$ cat src/rtl/init_mem_multi.sv
// Single-port RAM initialiser: fills addresses 0..DEPTH-1 with an identity,
// constant or descending pattern. Optional read-back check under INIT_MEM_VERIFY_EN.
module init_mem_multi #(
    parameter int ADDR_W = 8,
    parameter int DATA_W = 8,
    parameter int DEPTH  = 256
) (
    input  logic              clk,
    input  logic              reset,
    input  logic              start,
    input  logic [1:0]        mode,
    input  logic [DATA_W-1:0] fill_value,
`ifdef INIT_MEM_VERIFY_EN
    input  logic [DATA_W-1:0] ram_q,
    output logic              verify_error,
    output logic [ADDR_W-1:0] err_addr,
`endif
    output logic [ADDR_W-1:0] ram_address,
    output logic [DATA_W-1:0] ram_data,
    output logic              ram_wren,
    output logic              busy,
    output logic              done_initializing,
    output logic [1:0]        state_dbg
);

    localparam int PW = ((ADDR_W > DATA_W) ? ADDR_W : DATA_W) + 1;
    localparam int unsigned LAST_I = DEPTH - 1;
    localparam logic [ADDR_W-1:0] LAST_A = ADDR_W'(LAST_I);

    localparam logic [1:0] S_IDLE  = 2'd0;
    localparam logic [1:0] S_WRITE = 2'd1;
    localparam logic [1:0] S_DONE  = 2'd2;
`ifdef INIT_MEM_VERIFY_EN
    localparam logic [1:0] S_VERIFY = 2'd3;
`endif

    logic [1:0]        state_q, state_d;
    logic [ADDR_W-1:0] addr_q, addr_d;
    logic [DATA_W-1:0] data_q, data_d;
    logic              wren_q, wren_d;
    logic              busy_q, busy_d;
    logic              done_q, done_d;
    logic [1:0]        mode_q, mode_d;
    logic [DATA_W-1:0] fill_q, fill_d;
`ifdef INIT_MEM_VERIFY_EN
    logic [ADDR_W-1:0] chk_addr_q, chk_addr_d;
    logic              chk_vld_q, chk_vld_d;
    logic              sweep_done_q, sweep_done_d;
    logic              verr_q, verr_d;
    logic [ADDR_W-1:0] eaddr_q, eaddr_d;
`endif

    function automatic logic [DATA_W-1:0] pattern(input logic [1:0] m,
                                                  input logic [DATA_W-1:0] f,
                                                  input logic [ADDR_W-1:0] a);
        logic [PW-1:0] wide_a;
        logic [PW-1:0] desc;
        wide_a = PW'(a);
        desc   = PW'(LAST_I) - wide_a;
        case (m)
            2'd1:    pattern = f;
            2'd2:    pattern = desc[DATA_W-1:0];
            default: pattern = wide_a[DATA_W-1:0];
        endcase
    endfunction

    // Handshake: start is accepted on any edge where it is high in IDLE or DONE;
    // busy follows from the next cycle, and done_initializing is a level that
    // stays high until the next accepted start. start is ignored while busy.
    always_comb begin
        state_d = state_q;
        addr_d  = addr_q;
        data_d  = data_q;
        wren_d  = wren_q;
        busy_d  = busy_q;
        done_d  = done_q;
        mode_d  = mode_q;
        fill_d  = fill_q;
`ifdef INIT_MEM_VERIFY_EN
        chk_addr_d   = chk_addr_q;
        chk_vld_d    = chk_vld_q;
        sweep_done_d = sweep_done_q;
        verr_d       = verr_q;
        eaddr_d      = eaddr_q;
`endif
        case (state_q)
            S_IDLE, S_DONE: begin
                if (start) begin
                    mode_d  = mode;
                    fill_d  = fill_value;
                    done_d  = 1'b0;
                    busy_d  = 1'b1;
                    addr_d  = '0;
                    wren_d  = 1'b1;
                    data_d  = pattern(mode, fill_value, '0);
                    state_d = S_WRITE;
`ifdef INIT_MEM_VERIFY_EN
                    chk_vld_d    = 1'b0;
                    sweep_done_d = 1'b0;
                    verr_d       = 1'b0;
                    eaddr_d      = '0;
`endif
                end
            end
            S_WRITE: begin
                if (addr_q == LAST_A) begin
                    wren_d = 1'b0;
                    addr_d = '0;
`ifdef INIT_MEM_VERIFY_EN
                    state_d = S_VERIFY;
`else
                    state_d = S_DONE;
                    busy_d  = 1'b0;
                    done_d  = 1'b1;
`endif
                end else begin
                    addr_d = addr_q + 1'b1;
                    data_d = pattern(mode_q, fill_q, addr_q + 1'b1);
                end
            end
`ifdef INIT_MEM_VERIFY_EN
            S_VERIFY: begin
                // ram_q now holds the word for the address issued one cycle earlier.
                if (chk_vld_q && !verr_q &&
                    (ram_q != pattern(mode_q, fill_q, chk_addr_q))) begin
                    verr_d  = 1'b1;
                    eaddr_d = chk_addr_q;
                end
                if (sweep_done_q) begin
                    chk_vld_d = 1'b0;
                    state_d   = S_DONE;
                    busy_d    = 1'b0;
                    done_d    = 1'b1;
                end else begin
                    chk_addr_d = addr_q;
                    chk_vld_d  = 1'b1;
                    if (addr_q == LAST_A) begin
                        sweep_done_d = 1'b1;
                        addr_d       = '0;
                    end else begin
                        addr_d = addr_q + 1'b1;
                    end
                end
            end
`endif
            default: state_d = S_IDLE;
        endcase
    end

    always_ff @(posedge clk or negedge reset) begin
        if (!reset) begin
            state_q <= S_IDLE;
            addr_q  <= '0;
            data_q  <= '0;
            wren_q  <= 1'b0;
            busy_q  <= 1'b0;
            done_q  <= 1'b0;
            mode_q  <= '0;
            fill_q  <= '0;
`ifdef INIT_MEM_VERIFY_EN
            chk_addr_q   <= '0;
            chk_vld_q    <= 1'b0;
            sweep_done_q <= 1'b0;
            verr_q       <= 1'b0;
            eaddr_q      <= '0;
`endif
        end else begin
            state_q <= state_d;
            addr_q  <= addr_d;
            data_q  <= data_d;
            wren_q  <= wren_d;
            busy_q  <= busy_d;
            done_q  <= done_d;
            mode_q  <= mode_d;
            fill_q  <= fill_d;
`ifdef INIT_MEM_VERIFY_EN
            chk_addr_q   <= chk_addr_d;
            chk_vld_q    <= chk_vld_d;
            sweep_done_q <= sweep_done_d;
            verr_q       <= verr_d;
            eaddr_q      <= eaddr_d;
`endif
        end
    end

    assign ram_address       = addr_q;
    assign ram_data          = data_q;
    assign ram_wren          = wren_q;
    assign busy              = busy_q;
    assign done_initializing = done_q;
    assign state_dbg         = state_q;
`ifdef INIT_MEM_VERIFY_EN
    assign verify_error = verr_q;
    assign err_addr     = eaddr_q;
`endif

endmodule

$ cat config.mk
export PLATFORM = asap7
export DESIGN_NAME = init_mem_multi
export DESIGN_NICKNAME = d
export VERILOG_FILES = /design/src/rtl/init_mem_multi.sv
export SDC_FILE = /design/constraint.sdc
export NUM_CORES = 1
export LEC_CHECK = 0
export BUFFER_PORTS_ARGS = -buffer_cell BUFx2_ASAP7_75t_R
export CORE_MARGIN = 1
export CORE_UTILIZATION = 46
export CORNER = WC
export CTS_BUF_LIST = BUFx2_ASAP7_75t_R BUFx4_ASAP7_75t_R BUFx8_ASAP7_75t_R
export DETAILED_ROUTE_END_ITERATION = 12
export GPL_TIMING_DRIVEN = 1
export PLACE_DENSITY = 0.76
export SLEW_MARGIN = 40
export SYNTH_ARGS = -nofsm -noshare
export SYNTH_HDL_FRONTEND = slang
export SYNTH_SLANG_ARGS = --single-unit
$ cat constraint.sdc
# times in ps, capacitances in fF
create_clock -name clk -period 560 [get_ports clk]
set_clock_uncertainty 15 [all_clocks]
set_input_delay 112 -clock clk [delete_from_list [all_inputs] [get_ports clk]]
set_output_delay 112 -clock clk [all_outputs]
set_load 5 [all_outputs]
$ cat asap7_excerpts/config.mk
# Some lines of asap7/config.mk
# A value set with ?= is a default, which the design's own settings replace.
export DONT_USE_CELLS          = *x1p*_ASAP7* *xp*_ASAP7*
export DONT_USE_CELLS          += SDF* ICG*
export MIN_ROUTING_LAYER       ?= M2
export MIN_CLK_ROUTING_LAYER   ?= M4
export MAX_ROUTING_LAYER       ?= M7
$ cat asap7_excerpts/tech.lef
# Some lines of asap7/lef/asap7_tech_1x_201209.lef
LAYER M1
  TYPE ROUTING ;
  DIRECTION VERTICAL ;
  PITCH 0.036 ;
  WIDTH 0.018 ;
END M1
LAYER M2
  TYPE ROUTING ;
  DIRECTION HORIZONTAL ;
  WIDTH 0.018 ;
  PITCH 0.045 0.036 ;
END M2
LAYER M3
  TYPE ROUTING ;
  DIRECTION VERTICAL ;
  PITCH 0.036 ;
  WIDTH 0.018 ;
END M3
LAYER M4
  TYPE ROUTING ;
  DIRECTION HORIZONTAL ;
  PITCH 0.048 ;
  WIDTH 0.024 ;
END M4
LAYER M5
  TYPE ROUTING ;
  DIRECTION VERTICAL ;
  PITCH 0.048 ;
  WIDTH 0.024 ;
END M5
LAYER M6
  TYPE ROUTING ;
  DIRECTION HORIZONTAL ;
  PITCH 0.064 ;
  WIDTH 0.032 ;
END M6
LAYER M7
  TYPE ROUTING ;
  DIRECTION VERTICAL ;
  PITCH 0.064 ;
  WIDTH 0.032 ;
  TYPE ROUTING ;
  DIRECTION VERTICAL ;
END M7
# Some lines of asap7/lef/asap7sc7p5t_28_R_1x_220121a.lef
SITE asap7sc7p5t
  CLASS CORE ;
  SIZE 0.054 BY 0.270 ;
END asap7sc7p5t
$ cat asap7_excerpts/setRC.tcl
# Some lines of asap7/setRC.tcl
# Resistance in kohm and capacitance in fF, per um of wire. Final timing uses extracted values instead.
set_layer_rc -layer M2 -resistance 4.62311E-02 -capacitance 1.84542E-01
set_layer_rc -layer M3 -resistance 3.63251E-02 -capacitance 1.53955E-01
set_layer_rc -layer M4 -resistance 2.03083E-02 -capacitance 1.89434E-01
set_layer_rc -layer M5 -resistance 1.93005E-02 -capacitance 1.71593E-01
set_layer_rc -layer M6 -resistance 1.18619E-02 -capacitance 1.76146E-01
set_layer_rc -layer M7 -resistance 1.25311E-02 -capacitance 1.47030E-01
set_wire_rc -signal -resistance 3.23151E-02 -capacitance 1.73323E-01
set_wire_rc -clock -resistance 5.13971E-02 -capacitance 1.44549E-01
$ cat asap7_excerpts/cells.lib
/* Excerpt of the cell library that the flow read, with its values unchanged. It holds, for a
   selection of cell families, the type with the most instances after synthesis (run 1). It also
   covers part of the worst setup path after synthesis (run 1). Some of that path's arcs have their
   delay table, with only the index points near the path's slews and loads. Where several tables fit
   an arc's edges, the slowest sets its delay; tables that set no delay on this path are left out.
   All files have the units and conditions of the first. Other cells, attributes and tables are
   omitted. */
/* asap7/lib/NLDM/asap7sc7p5t_AO_RVT_SS_nldm_211120.lib.gz */
library (asap7sc7p5t_AO_RVT_SS_nldm_211120) {
  delay_model : table_lookup;
  capacitive_load_unit (1,ff);
  leakage_power_unit : "1pW";
  time_unit : "1ps";
  voltage_unit : "1V";
  nom_temperature : 100;
  nom_voltage : 0.63;
  operating_conditions (PVT_0P63V_100C) {
    process : 1;
    temperature : 100;
    voltage : 0.63;
  }
  lu_table_template (delay_template_7x7_x1) {
    variable_1 : input_net_transition;
    variable_2 : total_output_net_capacitance;
  }
  cell (AO21x1_ASAP7_75t_R) {
    area : 0.08748;
    leakage_power () {
      value : 1595.57;
    }
    pin (Y) {
      direction : output;
      function : "(A1 * A2) + (B)";
      max_capacitance : 46.08;
    }
    pin (A1) {
      direction : input;
      capacitance : 0.514506;
    }
    pin (A2) {
      direction : input;
      capacitance : 0.528252;
    }
    pin (B) {
      direction : input;
      capacitance : 0.529141;
    }
  }
  cell (AO21x2_ASAP7_75t_R) {
    area : 0.10206;
    pin (Y) {
      direction : output;
      function : "(A1 * A2) + (B)";
      max_capacitance : 92.16;
      timing () {
        related_pin : "B";
        timing_sense : positive_unate;
        timing_type : combinational;
        when : "(!A1 * A2)";
        cell_fall (delay_template_7x7_x1) {
          index_1 ("5, 10, 20");
          index_2 ("1.44, 2.88");
          values ( \
            "38.4399, 43.774", \
            "39.7375, 45.0613", \
            "42.0918, 47.4237" \
          );
        }
      }
    }
    pin (A1) {
      direction : input;
      capacitance : 0.514953;
    }
    pin (A2) {
      direction : input;
      capacitance : 0.529686;
    }
    pin (B) {
      direction : input;
      capacitance : 0.530288;
    }
  }
}
/* asap7/lib/NLDM/asap7sc7p5t_INVBUF_RVT_SS_nldm_220122.lib.gz */
library (asap7sc7p5t_INVBUF_RVT_SS_nldm_211120) {
  lu_table_template (delay_template_7x7_x1) {
    variable_1 : input_net_transition;
    variable_2 : total_output_net_capacitance;
  }
  cell (BUFx6f_ASAP7_75t_R) {
    area : 0.1458;
    pin (Y) {
      direction : output;
      function : "A";
      max_capacitance : 184.32;
      timing () {
        related_pin : "A";
        timing_sense : positive_unate;
        timing_type : combinational;
        cell_fall (delay_template_7x7_x1) {
          index_1 ("10, 20, 40, 80");
          index_2 ("2.88, 5.76, 11.52");
          values ( \
            "25.3251, 28.6431, 34.2268", \
            "28.8082, 32.1925, 37.8381", \
            "35.6888, 39.0962, 44.7122", \
            "45.8207, 49.4843, 55.4354" \
          );
        }
      }
    }
    pin (A) {
      direction : input;
      capacitance : 1.11924;
    }
  }
  cell (INVx1_ASAP7_75t_R) {
    area : 0.04374;
    leakage_power () {
      value : 707.158;
    }
    pin (Y) {
      direction : output;
      function : "!A";
      max_capacitance : 46.08;
    }
    pin (A) {
      direction : input;
      capacitance : 0.578766;
    }
  }
}
/* asap7/lib/NLDM/asap7sc7p5t_OA_RVT_SS_nldm_211120.lib.gz */
library (asap7sc7p5t_OA_RVT_SS_nldm_211120) {
  lu_table_template (delay_template_7x7_x1) {
    variable_1 : input_net_transition;
    variable_2 : total_output_net_capacitance;
  }
  cell (OA211x2_ASAP7_75t_R) {
    area : 0.11664;
    pin (Y) {
      direction : output;
      function : "(A1 * B * C) + (A2 * B * C)";
      max_capacitance : 92.16;
      timing () {
        related_pin : "C";
        timing_sense : positive_unate;
        timing_type : combinational;
        when : "(A1 * A2 * B)";
        cell_fall (delay_template_7x7_x1) {
          index_1 ("20, 40");
          index_2 ("1.44, 2.88");
          values ( \
            "60.2558, 66.5479", \
            "67.6786, 73.9354" \
          );
        }
      }
    }
    pin (A1) {
      direction : input;
      capacitance : 0.452518;
    }
    pin (A2) {
      direction : input;
      capacitance : 0.481403;
    }
    pin (B) {
      direction : input;
      capacitance : 0.364942;
    }
    pin (C) {
      direction : input;
      capacitance : 0.375156;
    }
  }
}
/* asap7/lib/NLDM/asap7sc7p5t_SEQ_RVT_SS_nldm_220123.lib */
library (asap7sc7p5t_SEQ_RVT_SS_nldm_220123) {
  lu_table_template (delay_template_7x7) {
    variable_1 : input_net_transition;
    variable_2 : total_output_net_capacitance;
  }
  cell (DFFASRHQNx1_ASAP7_75t_R) {
    area : 0.37908;
    leakage_power () {
      value : 4004.39;
    }
    pin (QN) {
      direction : output;
      function : "IQN";
      max_capacitance : 46.08;
      timing () {
        related_pin : "CLK";
        timing_sense : non_unate;
        timing_type : rising_edge;
        cell_fall (delay_template_7x7) {
          index_1 ("5, 10");
          index_2 ("0.72, 1.44");
          values ( \
            "80.3453, 89.6984", \
            "82.1774, 91.5516" \
          );
        }
      }
    }
    pin (CLK) {
      direction : input;
      capacitance : 0.433982;
    }
    pin (D) {
      direction : input;
      capacitance : 0.527811;
    }
    pin (RESETN) {
      direction : input;
      capacitance : 0.704025;
    }
    pin (SETN) {
      direction : input;
      capacitance : 1.02641;
    }
    ff (IQN,IQNN) {
      clear : "!SETN";
      clocked_on : "CLK";
      next_state : "!D";
      preset : "!RESETN";
    }
  }
}
# Use of the excerpt's cells after synthesis (run 1)
# lib_cell n area_um2
set synth_cells_by_type {}
lappend synth_cells_by_type {DFFASRHQNx1 30 11.372}
lappend synth_cells_by_type {AO21x1 24 2.100}
lappend synth_cells_by_type {INVx1 23 1.006}
lappend synth_cells_by_type {OA211x2 6 0.700}
lappend synth_cells_by_type {BUFx6f 3 0.437}
lappend synth_cells_by_type {AO21x2 1 0.102}
lappend synth_cells_by_type {{types not in the excerpt (24)} 110 11.489}
lappend synth_cells_by_type {{all cells} 197 27.206}

# Cell delays on the worst setup path before layout (run 1)
# OpenSTA, ideal clock, no wires.
dict set report synth_launch {
  path_kind {reg2reg}
  launch_clock_arrival_ps 0.0
}
# lib_cell arc edge_in_out input_slew_ps fanout load_cap_fF cell_delay_ps t_out_ps
set synth_arcs {}
lappend synth_arcs {DFFASRHQNx1 CLK->QN rise->fall 0.0 1 1.12 83.7 83.7}
lappend synth_arcs {BUFx6f A->Y fall->fall 40.5 8 4.81 38.1 121.8}
lappend synth_arcs {OR4x1 C->Y fall->fall 16.1 1 0.48 55.9 177.6}
lappend synth_arcs {OA211x2 A2->Y fall->fall 20.6 1 1.12 51.2 228.9}
lappend synth_arcs {BUFx6f A->Y fall->fall 22.9 4 5.01 32.3 261.2}
lappend synth_arcs {NOR2x2 B->Y fall->rise 15.9 7 5.40 28.5 289.7}
lappend synth_arcs {INVx5 A->Y rise->fall 47.8 8 6.48 23.5 313.2}
lappend synth_arcs {OA211x2 C->Y fall->fall 24.6 1 0.53 58.0 371.2}
lappend synth_arcs {AO21x2 B->Y fall->fall 19.8 1 0.52 38.7 409.8}
dict set report synth_capture {
  arrival_time_ps 409.8
  t_required_ps 532.8
  path_slack_ps 123.0
}

==> results_dict.tcl, run 1 <==
set metrics [dict create \
    status "completed" \
    postRouteAntennaNets 0 \
    synthCells 197 \
    yosys.area_share.simple_pct 17.6 \
    die_area_um2 93.9 \
    drc 0 \
    synthFlopType "DFFASRHQNx1" \
    pin_count 34 \
    area_growth_pct 18.9 \
    grt_pass1_vias 1848 \
    clk_pin_slew_ps 39 \
    finalSetupTns_ps 0 \
    crit_arrival_ps 523 \
    dr_wl_m3_um 252 \
    crit_top_cell "OA211x2" \
    vias 1946 \
    initial_core_util_pct 47.3 \
    drtIter0Drc 39 \
    r2r_end "ram_data[0]" \
    fin_hold_ws_ps 14.7 \
    yosys_warnings 1 \
    viasPerCell 6.22 \
    drv_slew 0 \
    diodes 0 \
    final-setup-viol-count 0 \
    wl_m4_um 43 \
    crit_family "compound AO/OA/AOI/OAI gates" \
    cp_data_required_time_ps 615 \
    gr-usage-all-layers_pct 7.01 \
    routedWlPerCell_um 1.65 \
    async_flop_share_pct 100 \
    wl_um 516 \
    cts_tree "done" \
    p_per_area_mw_per_mm2 8010 \
    placementRows 28 \
    hpwl_um 420 \
    worstSetupPathType "register to register" \
    syn-cell-area_um2 27.2 \
    synth_comb_area_leader "compound AO/OA/AOI/OAI gates" \
    critPathLaunchType "register" \
    drt-m2-wl_um 203 \
    rr_worst_depth 6 \
    critical_path_peak_fanout 10 \
    clockRootBuffer "BUFx2" \
    fin_nets 271 \
    drtPass1Iterations 4 \
    maxCapViolCount 0 \
    clock-sinks 30 \
    htreeDepth 2 \
    synth-adder-area-share_pct 0 \
    place.port_buffers 33 \
    post_cts_resized 0 \
    die_w_um 9.69 \
    max_freq_ghz 2.13 \
    leakage_uw 0.298 \
    slowest_stage "DFFASRHQNx1" \
    gp_congestion 0.516 \
    hold_viol 0 \
    clk-insertion-delay-late_ps 73 \
    synth_area_leaders "DFFASRHQNx1, AO21x1, AOI21x1" \
    r2r-start "ram_address[0]" \
    cts_buffers 5 \
    grt_overflow 0 \
    seq_area_frac_synth_pct 41.8 \
    drive_gt1_share_pct 31.1 \
    synth_compound_area_share_pct 26.0 \
    grt_max_degree 17 \
    ys_types 30 \
    hold_path_class "input pin to async pin" \
    synth_top_area_share_pct 41.8 \
    tightestPinTransition_ps 140 \
    fp.coreArea_um2 57.6 \
    rsz0062_at_grt "no" \
    path_buf_inv 1 \
    clockBufferDepth 2 \
    fin_crit_sh_pct 83.7 \
    crit_path_end_kind "register" \
    r2r_slack_ps 92 \
    ys_seq_elements 30 \
    finalCriticalPeriod_ps 468 \
    vdd_drop_max_mv 1.56 \
    cts.hold.buffers_added 0 \
    synthXorXnorAreaFrac_pct 5.89 \
    syn_area_per_cell_um2 0.138 \
    grt_pass1_wl_um 852 \
    critPathMaxStageDelay_ps 144 \
    slew_headroom_pct 56.3 \
    synth.largest_area_cell "DFFASRHQNx1" \
    die_h_um 9.69 \
    postCtsSetupRepairBufs 0 \
    cp_cell_sequence "OR4x1 -> OA211x2 -> NOR2x2 -> INVx5 -> OA211x2 -> AO21x2" \
]
## area by class of cell
cell class / instances / area (µm²)
well taps: 56 / 1.63
flip-flops and latches: 30 / 11.4
repair buffers: 37 / 2.84
fillers: 347 / 25.2
multi-input cells: 129 / 13.5
clock buffers: 6 / 0.539
tie cells: 30 / 1.31
inverters: 25 / 1.17
## registers in the layout, summed over array words and instances, names as in the netlist
name               flops
mode_q                 2
ram_address            8
ram_data               8
done_initializing      1
state_dbg              2
busy                   1
fill_q                 8
## kinds of logic after synthesis
family | count (synthesis)
AOI/OAI and AO/OA | 66
xor gates and xnor gates | 10
buffers and inverters | 37
DFF | 30
other | 1
and+or+nand+nor | 53
## layout by cell type (no fill, tap or decap)
cell type,synthesis,final
NAND2x1,7,7
AND3x1,9,9
XOR2x2,3,3
XNOR2x2,7,7
OR2x2,2,2
OR3x1,8,8
INVx2,1,1
OAI21x1,6,6
INVx5,1,1
AO21x1,24,24
INVx1,23,23
BUFx8,0,1
AO22x1,3,3
AO21x2,1,1
AND2x2,8,8
BUFx6f,3,2
OA211x2,6,6
NOR2x1,12,12
TIEHIx1,1,30
OAI22x1,5,5
OR4x1,3,3
AOI21x1,10,10
NOR2x2,1,1
OR5x1,1,1
OA21x2,7,7
BUFx2,7,40
AO32x1,4,4
DFFASRHQNx1,30,30
AND4x1,2,2
## how the worst max path moves through the flow
stage	start	endpoint	slack [ps]	cells after the start
detailed placement	ram_address[0]	ram_data[0]	98	6
floorplan	ram_address[1]	ram_data[0]	123	8
global placement	ram_address[0]	ram_data[0]	102	6
global route	ram_address[0]	ram_data[0]	81	6
finish	ram_address[0]	ram_data[0]	92	6
CTS	ram_address[0]	ram_data[0]	92	6
## metal layers
layer / GRT usage (%) / part of all wire, %
M5: 2.37 / 3.3
M6: 0 / 0
M3: 13.9 / 49
M4: 2.61 / 8.3
M7: 0 / 0
M2: 15.4 / 39
## cell usage after synthesis, types with 2 or more instances
library cell	instances
DFFASRHQNx1	30
BUFx6f	3
AND4x1	2
OR2x2	2
OAI22x1	5
OA211x2	6
NOR2x1	12
AO21x1	24
BUFx2	7
NAND2x1	7
AND2x2	8
XOR2x2	3
AND3x1	9
OAI21x1	6
OA21x2	7
AO22x1	3
OR4x1	3
AO32x1	4
AOI21x1	10
XNOR2x2	7
OR3x1	8
INVx1	23
## power by group
group / total [µW] / switching, µW / internal [µW]
combinational: 141 / 70.1 / 71.1
clock: 26.9 / 15.1 / 11.8
sequential: 90.7 / 20.4 / 70.1
## per-stage QoR
stage	cells	area, µm²	power, µW	setup slack, ps	util, %
6_report	313	32.3	259	91.5	56.2
5_1_grt	313	32.3	268	80.9	56.2
4_1_cts	313	32.3	260	92.3	56.2
3_5_place_dp	307	31.8	233	97.8	55.2
3_3_place_gp	305	31.5	232	102	54.7
2_1_floorplan	226	28.5	213	123	-
Power figures use the tool's default switching activity.
==> inputs of run 2 (changes only) <==
==> constraint.sdc (replaced) <==
# times in ps, capacitances in fF
create_clock -name clk -period 485 [get_ports clk]
set_clock_uncertainty 15 [all_clocks]
set_input_delay 97 -clock clk [delete_from_list [all_inputs] [get_ports clk]]
set_output_delay 97 -clock clk [all_outputs]
set_load 5 [all_outputs]
==> results_dict.tcl, run 2 (synthesis gave the netlist of run 1 again) <==
set metrics [dict create \
    clk_pin_slew_ps 40 \
    fin_crit_sh_pct 95.5 \
    status "completed" \
    drtIter0Drc 45 \
    htreeDepth 2 \
    drtPass1Iterations 3 \
    final-setup-viol-count 0 \
    critPathLaunchType "register" \
    pin_count 34 \
    hpwl_um 421 \
    crit_family "compound AO/OA/AOI/OAI gates" \
    leakage_uw 0.307 \
    cp_data_required_time_ps 537 \
    clockRootBuffer "BUFx2" \
    grt_overflow 0 \
    maxCapViolCount 0 \
    max_freq_ghz 2.16 \
    die_area_um2 93.9 \
    hold_viol 0 \
    slew_headroom_pct 57.1 \
    drv_slew 0 \
    placementRows 28 \
    final_util_pct 57.1 \
    fp.coreArea_um2 57.6 \
    grt_max_degree 15 \
    layout_common_cells "BUFx2, DFFASRHQNx1, TIEHIx1, AO21x1, INVx1" \
    vdd_drop_max_mv 1.94 \
    fin_nets 279 \
    die_h_um 9.69 \
    postRouteAntennaNets 0 \
    cp_cell_sequence "OR4x1 -> OA211x2 -> NOR2x2 -> INVx5 -> OA211x2 -> AO21x2" \
    worstSetupPathType "register to register" \
    critPathMaxStageDelay_ps 136 \
    clockBufferDepth 2 \
    final_common_cell "BUFx2" \
    clk-insertion-delay-late_ps 72 \
    viasPerCell 6.20 \
    initial_core_util_pct 47.3 \
    rsz0062_at_grt "no" \
    clock-sinks 30 \
    grt_pass1_vias 1905 \
    postCtsSetupRepairBufs 0 \
    gr-usage-all-layers_pct 7.06 \
    drive_gt1_share_pct 33.5 \
    crit_arrival_ps 515 \
    die_w_um 9.69 \
    finalCriticalPeriod_ps 463 \
    p_per_area_mw_per_mm2 9100 \
    finalSetupTns_ps 0 \
    path_buf_inv 1 \
    cts_buffers 5 \
    diodes 0 \
    slowest_stage "DFFASRHQNx1" \
    wl_um 522 \
    tightestPinTransition_ps 137 \
    place.port_buffers 33 \
    drc 0 \
    crit_top_cell "OA211x2" \
    crit_path_end_kind "register" \
    cts_tree "done" \
    critical_path_peak_fanout 8 \
    vias 1996 \
    grt_pass1_wl_um 855 \
    area_growth_pct 20.9 \
    routedWlPerCell_um 1.62 \
    hold_path_class "input pin to async pin" \
    gp_congestion 0.512 \
]
[run 2: cell count changes in the layout (fill, tap and decap cells not counted), sizes merged]
| cell | change |
|---|---|
| BUF | +9 |
[run 2: path summary, 6_finish.rpt]
check	start	end	slack, ps	cells past startpoint
max reg2reg	ram_address[1]	ram_data[0]	22	6
min	reset	fill_q[3]	21	2
max in group asynchronous	reset	ram_data[7]	361	3
min in group clk	fill_value[7]	fill_q[7]	37	2
min reg2reg	ram_data[6]	ram_data[6]	66	1
max	ram_address[1]	ram_data[0]	22	6
[run 2: report_power, final]
| part | switching [µW] | total [µW] | internal (µW) |
|---|---|---|---|
| Clock | 17.3 | 28.6 | 11.3 |
| Sequential | 19.0 | 100 | 81.0 |
| Combinational | 86.1 | 171 | 84.4 |
| Total | 122 | 299 | 177 |
[run 2: area by class of cell]
| cell class | count | area (µm²) |
|---|---|---|
| Clock buffer | 7 | 0.510 |
| Multi-Input combinational cell | 129 | 13.5 |
| Inverter | 25 | 1.17 |
| Tap cell | 56 | 1.63 |
| Tie cell | 30 | 1.31 |
| Fill cell | 354 | 24.7 |
| Timing Repair Buffer | 45 | 3.43 |
| Sequential cell | 30 | 11.4 |
[run 2: through the flow]
| stage | std cells | power (µW) | area (µm²) | hold slack, ps | setup slack, ps |
|---|---|---|---|---|---|
| 3_5_place_dp | 314 | 272 | 32.3 | 68.9 | 33.3 |
| 4_1_cts | 322 | 301 | 32.9 | 17.7 | 27.0 |
| 6_report | 322 | 299 | 32.9 | 21.0 | 21.9 |
| 3_3_place_gp | 312 | 270 | 32.0 | 68.5 | 39.2 |
| 5_1_grt | 322 | 311 | 32.9 | 16.6 | 14.3 |
| 2_1_floorplan | 226 | 246 | 28.5 | 53.8 | 48.0 |
[run 2: repair_timing]
item	in CTS	in global routing
resized for setup	0	0
endpoints found under the hold margin	5	0
setup endpoints to repair	0	0
hold buffers	1	0
[run 2: metal layers]
| layer | track usage [%] | routed length (µm) | up-vias |
|---|---|---|---|
| M1 | - | - | 777 |
| M2 | 15.8 | 197 | 1099 |
| M3 | 13.8 | 259 | 99 |
| M4 | 2.15 | 45 | 21 |
| M5 | 2.81 | 19 | 0 |
| M6 | 0 | 0 | 0 |
| M7 | 0 | 0 | - |
